**src/rtl/dmem_arbiter_pkg.sv**
```systemverilog
// dmem_arb_pkg: shared types and default widths for the data-memory arbiter.
//   arb_state_e : IDLE / ISSUE / WAIT / ACK access sequencer states
//   owner_e     : which requester owns the current (or last) access
package dmem_arb_pkg;

  localparam int unsigned ADDR_W = 4;
  localparam int unsigned DATA_W = 8;

  typedef enum logic [1:0] {
    IDLE  = 2'd0,
    ISSUE = 2'd1,
    WAIT  = 2'd2,
    ACK   = 2'd3
  } arb_state_e;

  typedef enum logic {
    OWN_CPU = 1'b0,
    OWN_DBG = 1'b1
  } owner_e;

endpackage

```
**src/rtl/dmem_arbiter_if.sv**
```systemverilog
// dmem_arbiter_if: bundles both requester handshakes and the DMEM bus.
//   slave  : the arbiter's view (requests in, acks/rdata/memory bus out)
//   master : the surrounding system's view (CPU FSM, debug port, DMEM)
interface dmem_arbiter_if #(
  parameter int unsigned ADDR_W = dmem_arb_pkg::ADDR_W,
  parameter int unsigned DATA_W = dmem_arb_pkg::DATA_W
);

  logic              run;
  logic              cpu_req;
  logic              cpu_we;
  logic [ADDR_W-1:0] cpu_addr;
  logic [DATA_W-1:0] cpu_wdata;
  logic              cpu_ack;
  logic              dbg_req;
  logic              dbg_we;
  logic [ADDR_W-1:0] dbg_addr;
  logic [DATA_W-1:0] dbg_wdata;
  logic              dbg_ack;
  logic [DATA_W-1:0] rdata;
  logic              mem_en;
  logic              mem_we;
  logic [ADDR_W-1:0] mem_addr;
  logic [DATA_W-1:0] mem_wdata;
  logic [DATA_W-1:0] mem_rdata;
  logic              busy;
  logic              owner;

  modport slave (
    input  run, cpu_req, cpu_we, cpu_addr, cpu_wdata,
           dbg_req, dbg_we, dbg_addr, dbg_wdata, mem_rdata,
    output cpu_ack, dbg_ack, rdata, mem_en, mem_we, mem_addr, mem_wdata,
           busy, owner
  );

  modport master (
    output run, cpu_req, cpu_we, cpu_addr, cpu_wdata,
           dbg_req, dbg_we, dbg_addr, dbg_wdata, mem_rdata,
    input  cpu_ack, dbg_ack, rdata, mem_en, mem_we, mem_addr, mem_wdata,
           busy, owner
  );

endinterface

```
**src/rtl/dmem_arbiter_starve_counter.sv**
```systemverilog
// arb_starve_counter: counts consecutive CPU grants taken while a debug
// request was waiting; saturates at DBG_WAIT_MAX.
//   clock, reset_n : system clock, async active-low reset
//   inc            : CPU granted while debug pending
//   clr            : debug granted, or debug not requesting in IDLE
//   sat            : count has reached DBG_WAIT_MAX
module arb_starve_counter #(
  parameter int unsigned DBG_WAIT_MAX = 8
) (
  input  logic clock,
  input  logic reset_n,
  input  logic inc,
  input  logic clr,
  output logic sat
);

  localparam int unsigned CNT_W = 8;

  logic [CNT_W-1:0] cnt_q;
  logic [CNT_W-1:0] cnt_d;

  assign sat = (cnt_q == CNT_W'(DBG_WAIT_MAX));

  always_comb begin
    cnt_d = cnt_q;
    if (clr) begin
      cnt_d = '0;
    end else if (inc && !sat) begin
      cnt_d = cnt_q + 1'b1;
    end
  end

  always_ff @(posedge clock or negedge reset_n) begin
    if (!reset_n) begin
      cnt_q <= '0;
    end else begin
      cnt_q <= cnt_d;
    end
  end

endmodule

```
**src/rtl/dmem_arbiter.sv**
```systemverilog
// dmem_arbiter: shares the single-port 16x8 DMEM between the multicycle CPU
// and the debug loader/viewer. Fixed 4-cycle sequence IDLE->ISSUE->WAIT->ACK;
// CPU wins ties unless the CPU is halted or the debug side has been passed
// over DBG_WAIT_MAX times in a row.
//   clock, reset_n : system clock, async active-low reset
//   bus (slave)    : run, cpu_*/dbg_* handshakes, rdata, mem_* bus,
//                    busy, owner
module dmem_arbiter #(
  parameter int unsigned ADDR_W       = dmem_arb_pkg::ADDR_W,
  parameter int unsigned DATA_W       = dmem_arb_pkg::DATA_W,
  parameter int unsigned DBG_WAIT_MAX = 8
) (
  input  logic          clock,
  input  logic          reset_n,
  dmem_arbiter_if.slave bus
);

  import dmem_arb_pkg::*;

  arb_state_e        state_q;
  owner_e            owner_q;
  logic              mem_en_q;
  logic              mem_we_q;
  logic [ADDR_W-1:0] mem_addr_q;
  logic [DATA_W-1:0] mem_wdata_q;
  logic [DATA_W-1:0] rdata_q;
  logic              cpu_ack_q;
  logic              dbg_ack_q;

  logic in_idle;
  logic any_req;
  logic pick_dbg;
  logic starve_sat;
  logic starve_inc;
  logic starve_clr;

  always_comb begin
    in_idle    = (state_q == IDLE);
    any_req    = bus.cpu_req || bus.dbg_req;
    // Debug wins when alone, when the CPU is halted, or once starved.
    pick_dbg   = bus.dbg_req && (!bus.cpu_req || !bus.run || starve_sat);
    starve_inc = in_idle && bus.cpu_req && bus.dbg_req && !pick_dbg;
    starve_clr = in_idle && (!bus.dbg_req || pick_dbg);
  end

  arb_starve_counter #(
    .DBG_WAIT_MAX (DBG_WAIT_MAX)
  ) u_starve (
    .clock   (clock),
    .reset_n (reset_n),
    .inc     (starve_inc),
    .clr     (starve_clr),
    .sat     (starve_sat)
  );

  always_ff @(posedge clock or negedge reset_n) begin
    if (!reset_n) begin
      state_q     <= IDLE;
      owner_q     <= OWN_CPU;
      mem_en_q    <= 1'b0;
      mem_we_q    <= 1'b0;
      mem_addr_q  <= '0;
      mem_wdata_q <= '0;
      rdata_q     <= '0;
      cpu_ack_q   <= 1'b0;
      dbg_ack_q   <= 1'b0;
    end else begin
      mem_en_q  <= 1'b0;
      cpu_ack_q <= 1'b0;
      dbg_ack_q <= 1'b0;
      case (state_q)
        IDLE: begin
          if (any_req) begin
            state_q  <= ISSUE;
            mem_en_q <= 1'b1;
            if (pick_dbg) begin
              owner_q     <= OWN_DBG;
              mem_we_q    <= bus.dbg_we;
              mem_addr_q  <= bus.dbg_addr;
              mem_wdata_q <= bus.dbg_wdata;
            end else begin
              owner_q     <= OWN_CPU;
              mem_we_q    <= bus.cpu_we;
              mem_addr_q  <= bus.cpu_addr;
              mem_wdata_q <= bus.cpu_wdata;
            end
          end
        end
        ISSUE: state_q <= WAIT;
        WAIT: begin
          state_q <= ACK;
          if (!mem_we_q) begin
            rdata_q <= bus.mem_rdata;
          end
          if (owner_q == OWN_DBG) begin
            dbg_ack_q <= 1'b1;
          end else begin
            cpu_ack_q <= 1'b1;
          end
        end
        ACK:     state_q <= IDLE;
        default: state_q <= IDLE;
      endcase
    end
  end

  assign bus.mem_en    = mem_en_q;
  assign bus.mem_we    = mem_we_q;
  assign bus.mem_addr  = mem_addr_q;
  assign bus.mem_wdata = mem_wdata_q;
  assign bus.rdata     = rdata_q;
  assign bus.cpu_ack   = cpu_ack_q;
  assign bus.dbg_ack   = dbg_ack_q;
  assign bus.busy      = !in_idle;
  assign bus.owner     = owner_q;

endmodule

```
**src/flat_wrapper.sv**
```systemverilog
// flat-port wrapper written by rule: the top's interface ports become plain ports
module dmem_arbiter_flat import dmem_arb_pkg::*;
#(
  parameter int unsigned ADDR_W       = dmem_arb_pkg::ADDR_W,
  parameter int unsigned DATA_W       = dmem_arb_pkg::DATA_W,
  parameter int unsigned DBG_WAIT_MAX = 8
)
  (clock, reset_n, bus_run, bus_cpu_req, bus_cpu_we, bus_cpu_addr, bus_cpu_wdata, bus_dbg_req, bus_dbg_we, bus_dbg_addr, bus_dbg_wdata, bus_mem_rdata, bus_cpu_ack, bus_dbg_ack, bus_rdata, bus_mem_en, bus_mem_we, bus_mem_addr, bus_mem_wdata, bus_busy, bus_owner);
  dmem_arbiter_if #(.ADDR_W(ADDR_W), .DATA_W(DATA_W)) bus_i ();
  input  logic clock;
  input  logic reset_n;
  input wire logic [$bits(bus_i.run)-1:0] bus_run;
  input wire logic [$bits(bus_i.cpu_req)-1:0] bus_cpu_req;
  input wire logic [$bits(bus_i.cpu_we)-1:0] bus_cpu_we;
  input wire logic [$bits(bus_i.cpu_addr)-1:0] bus_cpu_addr;
  input wire logic [$bits(bus_i.cpu_wdata)-1:0] bus_cpu_wdata;
  input wire logic [$bits(bus_i.dbg_req)-1:0] bus_dbg_req;
  input wire logic [$bits(bus_i.dbg_we)-1:0] bus_dbg_we;
  input wire logic [$bits(bus_i.dbg_addr)-1:0] bus_dbg_addr;
  input wire logic [$bits(bus_i.dbg_wdata)-1:0] bus_dbg_wdata;
  input wire logic [$bits(bus_i.mem_rdata)-1:0] bus_mem_rdata;
  output wire logic [$bits(bus_i.cpu_ack)-1:0] bus_cpu_ack;
  output wire logic [$bits(bus_i.dbg_ack)-1:0] bus_dbg_ack;
  output wire logic [$bits(bus_i.rdata)-1:0] bus_rdata;
  output wire logic [$bits(bus_i.mem_en)-1:0] bus_mem_en;
  output wire logic [$bits(bus_i.mem_we)-1:0] bus_mem_we;
  output wire logic [$bits(bus_i.mem_addr)-1:0] bus_mem_addr;
  output wire logic [$bits(bus_i.mem_wdata)-1:0] bus_mem_wdata;
  output wire logic [$bits(bus_i.busy)-1:0] bus_busy;
  output wire logic [$bits(bus_i.owner)-1:0] bus_owner;
  assign bus_i.run = bus_run;
  assign bus_i.cpu_req = bus_cpu_req;
  assign bus_i.cpu_we = bus_cpu_we;
  assign bus_i.cpu_addr = bus_cpu_addr;
  assign bus_i.cpu_wdata = bus_cpu_wdata;
  assign bus_i.dbg_req = bus_dbg_req;
  assign bus_i.dbg_we = bus_dbg_we;
  assign bus_i.dbg_addr = bus_dbg_addr;
  assign bus_i.dbg_wdata = bus_dbg_wdata;
  assign bus_i.mem_rdata = bus_mem_rdata;
  assign bus_cpu_ack = bus_i.cpu_ack;
  assign bus_dbg_ack = bus_i.dbg_ack;
  assign bus_rdata = bus_i.rdata;
  assign bus_mem_en = bus_i.mem_en;
  assign bus_mem_we = bus_i.mem_we;
  assign bus_mem_addr = bus_i.mem_addr;
  assign bus_mem_wdata = bus_i.mem_wdata;
  assign bus_busy = bus_i.busy;
  assign bus_owner = bus_i.owner;
  dmem_arbiter #(.ADDR_W(ADDR_W), .DATA_W(DATA_W), .DBG_WAIT_MAX(DBG_WAIT_MAX)) u_core (.clock(clock), .reset_n(reset_n), .bus(bus_i));
endmodule
```
**config.mk**
```make
export PLATFORM = ihp-sg13g2
export DESIGN_NAME = dmem_arbiter_flat
export DESIGN_NICKNAME = d
export VERILOG_FILES = /design/src/rtl/dmem_arbiter_pkg.sv /design/src/rtl/dmem_arbiter_if.sv /design/src/rtl/dmem_arbiter_starve_counter.sv /design/src/rtl/dmem_arbiter.sv /design/src/flat_wrapper.sv
export SDC_FILE = /design/constraint.sdc
export NUM_CORES = 1
export LEC_CHECK = 0
export BUFFER_PORTS_ARGS = -buffer_cell sg13g2_buf_2
export CORE_MARGIN = 20
export CORE_UTILIZATION = 41
export DETAILED_ROUTE_END_ITERATION = 12
export PLACE_DENSITY = 0.69
export SLEW_MARGIN = 20
export SYNTH_ARGS = -nofsm -noshare
export SYNTH_HDL_FRONTEND = slang
export SYNTH_SLANG_ARGS = --single-unit
export TNS_END_PERCENT = 1
```
**constraint.sdc**
```tcl
create_clock -name clock -period 1.9 [get_ports clock]
set_input_delay 0.285 -clock clock [delete_from_list [all_inputs] [get_ports clock]]
set_output_delay 0.285 -clock clock [all_outputs]
set_load 0.05 [all_outputs]
```
## Yosys cells after proc, flatten, opt, wreduce, memory -nomap -nowiden

Index checks and enable logic that the tools add are counted.

- ROM bits: 0
- RAM bits: 0
- Memories kept: 0
- Bits in latches: 0
- Flip-flop bits (word level): 35
- Logic and storage cells: 51

- Add/subtract/negate cells: 1
- Bitwise operators: 1
- Reductions and logical operators: 20
- Div/mod/pow operators: 0
- Equal/unequal tests: 5
- Shifts and indexed selects: 0
- $lt $le $gt $ge: 0
- Muxes and demuxes: 14
- Multiply operators: 0

Operator list:

| operator | number |
|---|---|
| 8-bit 2-to-1 mux | 3 |
| 8-bit by 1-bit adder with 8-bit output, second input constant | 1 |
| 8-bit by 4-bit == test with 1-bit output, second input constant | 1 |
| 1-bit 2-to-1 mux | 8 |
| 2-bit case mux with 4 select lines | 1 |
| 1-bit logical AND | 6 |
| 1-bit zero test | 6 |
| 2-bit == test, second input constant | 2 |
| 1-bit logical OR | 4 |
| 4-bit 2-to-1 mux | 1 |
| 2-bit AND reduction | 2 |
| 2-bit by 1-bit == test with 1-bit output, second input constant | 1 |
| 2-bit zero test | 1 |
| 2-bit 2-to-1 mux | 1 |
| 2-bit inequality test, second input constant | 1 |
| 2-bit nonzero test | 1 |
| 1-bit inverter | 1 |

## Logic depth before layout (Yosys ltp)

- Word-level depth: 9
- Mapped depth: 7

## By module

A second synthesis with hierarchy kept.

- Cell total of the unflattened synthesis: 186
- Area total of the unflattened synthesis: 3287.7 um^2

Modules (own cells, without submodules):

| module | seq. area each (um^2) | instances | area an instance (um^2) | cells an instance |
|---|---|---|---|---|
| dmem_arbiter | 1322.7 | 1 | 2547.4 | 145 |
| arb_starve_counter | 391.9 | 1 | 740.3 | 41 |

## Least setup slack after synthesis

Ideal clock, no wire load.

- Kind: reg2reg
- Start point: register u_core.u_starve.cnt_q[5]
- End point: register u_core.mem_addr_q[1], in the netlist u_core.bus.mem_addr[1]
- Arrival: 0.989 ns
- Cell stages (with the launch flop): 8
- Slack: 0.788 ns
- Cells stage by stage: dfrbpq_1 or4_1 nor4_2 o21ai_1 buf_4 buf_16 mux2_1 mux2_1

- Longest elaborated chain between the ends: 4

RTL lines:

| what | line | text |
|---|---|---|
| start: declaration | dmem_arbiter_starve_counter.sv:19 | `logic [CNT_W-1:0] cnt_q;` |
| start signal: assignment | dmem_arbiter_starve_counter.sv:37 | `cnt_q <= cnt_d;` |
| 8-bit by 4-bit == test with 1-bit output | dmem_arbiter_starve_counter.sv:22 | `assign sat = (cnt_q == CNT_W'(DBG_WAIT_MAX));` |
| 1-bit logical OR | dmem_arbiter.sv:41 | `pick_dbg = bus.dbg_req && (!bus.cpu_req \|\| !bus.run \|\| starve_sat);` |
| 1-bit logical AND | dmem_arbiter.sv:41 |  |
| 4-bit 2-to-1 mux | dmem_arbiter.sv:76 | `if (pick_dbg) begin` |
| end signal: assignment | dmem_arbiter.sv:79 | `mem_addr_q <= bus.dbg_addr;` |
| end signal: assignment | dmem_arbiter.sv:84 | `mem_addr_q <= bus.cpu_addr;` |
| end: declaration | dmem_arbiter.sv:24 | `logic [ADDR_W-1:0] mem_addr_q;` |

Every way passes these cells.
A chain may end at the register's enable or synchronous reset.

## Worst setup path in the final report

- Start point: register u_core.u_starve.cnt_q[5]
- End point: register u_core.mem_wdata_q[4], in the netlist u_core.bus.mem_wdata[4]

- Longest elaborated chain between the ends: 4

RTL lines:

| what | line | text |
|---|---|---|
| 8-bit by 4-bit == test with 1-bit output | dmem_arbiter_starve_counter.sv:22 |  |
| 1-bit logical OR | dmem_arbiter.sv:41 |  |
| 1-bit logical AND | dmem_arbiter.sv:41 |  |
| 8-bit 2-to-1 mux | dmem_arbiter.sv:76 |  |
| end signal: assignment | dmem_arbiter.sv:80 | `mem_wdata_q <= bus.dbg_wdata;` |
| end signal: assignment | dmem_arbiter.sv:85 | `mem_wdata_q <= bus.cpu_wdata;` |
| end: declaration | dmem_arbiter.sv:25 | `logic [DATA_W-1:0] mem_wdata_q;` |

Every way passes these cells.

==> impl_metrics.tcl <==
set metrics [dict create \
    outcome "finished clean" \
    yosys.area_share.simple_pct 9.24 \
    grt_pass1_wl_um 8500 \
    synth_top_area_cell "dfrbpq_1" \
    clock_skew_ns 0.00267 \
    cts_setup_buffers 0 \
    peakVddDrop_v 0.00439 \
    antenna_left 0 \
    yosysWarnings 1 \
    synth-xor-area-share_pct 4.59 \
    grt_max_degree 9 \
    rows 21 \
    drive_gt1_share_pct 38.0 \
    metal2_length_um 2780 \
    worstPathMaxFanout 7 \
    dieHeight_um 123 \
    slew_headroom_pct 82.8 \
    clockRootBuffer "buf_4" \
    hold_class "in2reg" \
    setup_tns_ns 0 \
    dr.first_iter.drc_count 39 \
    yosys.area.top_type_share_pct 60.2 \
    end_kind "flip-flop" \
    vias_per_cell 5.46 \
    synth_fp_nets 156 \
    wire_per_inst_um 27.4 \
    setup_viol_count_final 0 \
    leakagePower_nw 207 \
    dr_wl_metal4_um 53 \
    place.detailed.hpwl_um 4520 \
    cts_tree "done" \
    dpl_worst_slack_ns 0.625 \
    coreArea_sq_mm 0.00659 \
    grt_pass1_vias 1289 \
    clock_latency_ns 0.22 \
    worstPathRequired_ns 2.01 \
    multiInputGateArea_sq_mm 0.00105 \
    cts_hold_buffers 0 \
    yosys-top-cells-count "35 x dfrbpq_1, 34 x mux2_1, 13 x nor2_1" \
    drv_cap 0 \
    cts_buffers 9 \
    clk_pin_slew_ns 0.04 \
    hold_viol_final 0 \
    nFillCells 366 \
    yosys_register_bits 35 \
    fin_ws_ns 0.629 \
    yosysMostFrequentCell "dfrbpq_1" \
    hold-worst-slack_ns 0.255 \
    overflow 0 \
    dpl_cell_area_sq_mm 0.00342 \
    antenna_found_initial 0 \
    synth_compound_area_share_pct 1.27 \
    period_share_pct 66.9 \
    nWellTaps 0 \
    initial_core_util_pct 43.2 \
    syn2layout_area_growth_pct 25.6 \
    drv_fanout 0 \
    synth_comb_area_leader "multiplexers" \
    place_congestion 0.585 \
    cts_sinks 35 \
    max_freq_ghz 0.787 \
    ys_seq_area_share_pct 60.2 \
    clockBufferDepth 2 \
    dieArea_sq_mm 0.0152 \
    stdcell_area_sq_mm 0.00357 \
    io_buffers 64 \
    syn_area_per_cell_sq_um 24.3 \
    tightest_slew_ns 0.432 \
    synthCells 117 \
    min_period_ns 1.27 \
    first_pass_iters 4 \
    critPathKind "reg2reg" \
    powerDensity_mw_per_mm2 827 \
    syn-cell-area_sq_mm 0.00285 \
    ios 65 \
    rsz0062_at_grt "no" \
    drc 0 \
    muxShareOfSynthArea_pct 21.7 \
    dr_wl_metal3_um 2650 \
    wl_um 5480 \
    rr_startpoint "u_core.u_starve.cnt_q[5]$_DFFE_PN0P_" \
    ys_types 22 \
    startpoint_type "flip-flop" \
    crit_path_start "u_core.u_starve.cnt_q[5]$_DFFE_PN0P_" \
    synth_ff_type "dfrbpq_1" \
    synthTopCellsByArea "dfrbpq_1 60%, mux2_1 22%, xor2_1 3.6%" \
    die_width_um 123 \
    nets 236 \
    worstPathArrival_ns 1.38 \
    htree_levels 3 \
    worstHoldStart "bus_mem_rdata[1]" \
    sequential_cell_area_sq_mm 0.00171 \
    slew_viol_final 0 \
    cts_resized 0 \
    n_antenna_cell 0 \
    vias 1091 \
    power_mw 2.96 \
    grt_use_total_pct 5.25 \
]
==> final cells by class <==
cell class              instances  area share (%)
inverters                       3           0.457
repair buffers                 72            17.9
flip-flops and latches         35            48.0
clock inverters                 5           0.761
multi-input cells              76            29.3
clock buffers                   9            3.65
==> layout by cell type, fill, tap and decap left out, drive strengths merged <==
cell / count
buf: 81
dfrbpq: 35
mux2: 34
nor2: 14
inv: 8
xor2: 7
nand2: 5
o21ai: 3
xnor2: 2
nand3: 2
nand2b: 2
or4: 1
nor4: 1
a21oi: 1
and4: 1
nor3: 1
and2: 1
nand4: 1
==> flip-flops by register name, indices dropped and copies added, names as in the netlist <==
signal,flops
u_core.bus.cpu_ack,1
u_core.bus.owner,1
u_core.state_q,2
u_core.bus.dbg_ack,1
u_core.u_starve.cnt_q,8
u_core.bus.mem_wdata,8
u_core.bus.rdata,8
u_core.bus.mem_addr,4
u_core.bus.mem_we,1
u_core.bus.mem_en,1
==> cells by family (layout without fill, tap and decap cells) <==
group / count (synthesis) / in the layout
xor gates and xnor gates: 9 / 9
muxes: 34 / 34
buffers and inverters: 6 / 89
AOI/OAI and AO/OA: 4 / 4
and+or+nand+nor: 29 / 29
DFF: 35 / 35
==> layer usage <==
layer	global-route usage, %	vias to the layer above	part of all wire, %
Metal1	-	594	-
Metal4	0	0	0.97
Metal5	0	-	0
Metal3	8.92	5	48
Metal2	12.5	492	51
==> worst paths after layout <==
path / endpoint / slack, ns / cells after the start
max: u_core.bus.mem_wdata[4]$_DFFE_PN0P_ / 0.63 / 6
min: u_core.bus.rdata[1]$_DFFE_PN0P_ / 0.25 / 2
max reg2reg: u_core.bus.mem_wdata[4]$_DFFE_PN0P_ / 0.63 / 6
min reg2reg: u_core.bus.cpu_ack$_DFF_PN0_ / 0.30 / 1
max in group asynchronous: u_core.bus.mem_wdata[7]$_DFFE_PN0P_ / 1.12 / 3
min in group asynchronous: u_core.u_starve.cnt_q[1]$_DFFE_PN0P_ / 0.31 / 1
==> report_power, final <==
group	switching, mW	total, mW	internal, mW
sequential	0.116	1.54	1.42
combinational	0.667	1.07	0.404
clock	0.163	0.345	0.181
==> critical path: stages (launching register included) <==
cell and delay (ns):
dfrbpq_1 0.21, or4_1 0.23, nor4_2 0.11, o21ai_1 0.13, buf_1 0.19, mux2_1 0.17
mux2_1 0.11
==> through the flow <==
| step | cells | utilization [%] |
|---|---|---|
| final | 200 | 54.2 |
| after global routing | 200 | 54.2 |
| after CTS | 200 | 54.2 |
| after detailed placement | 186 | 51.8 |
| after global placement | 186 | 51.8 |
| after floorplan | 117 | - |
(Power assumes the default switching activity.)
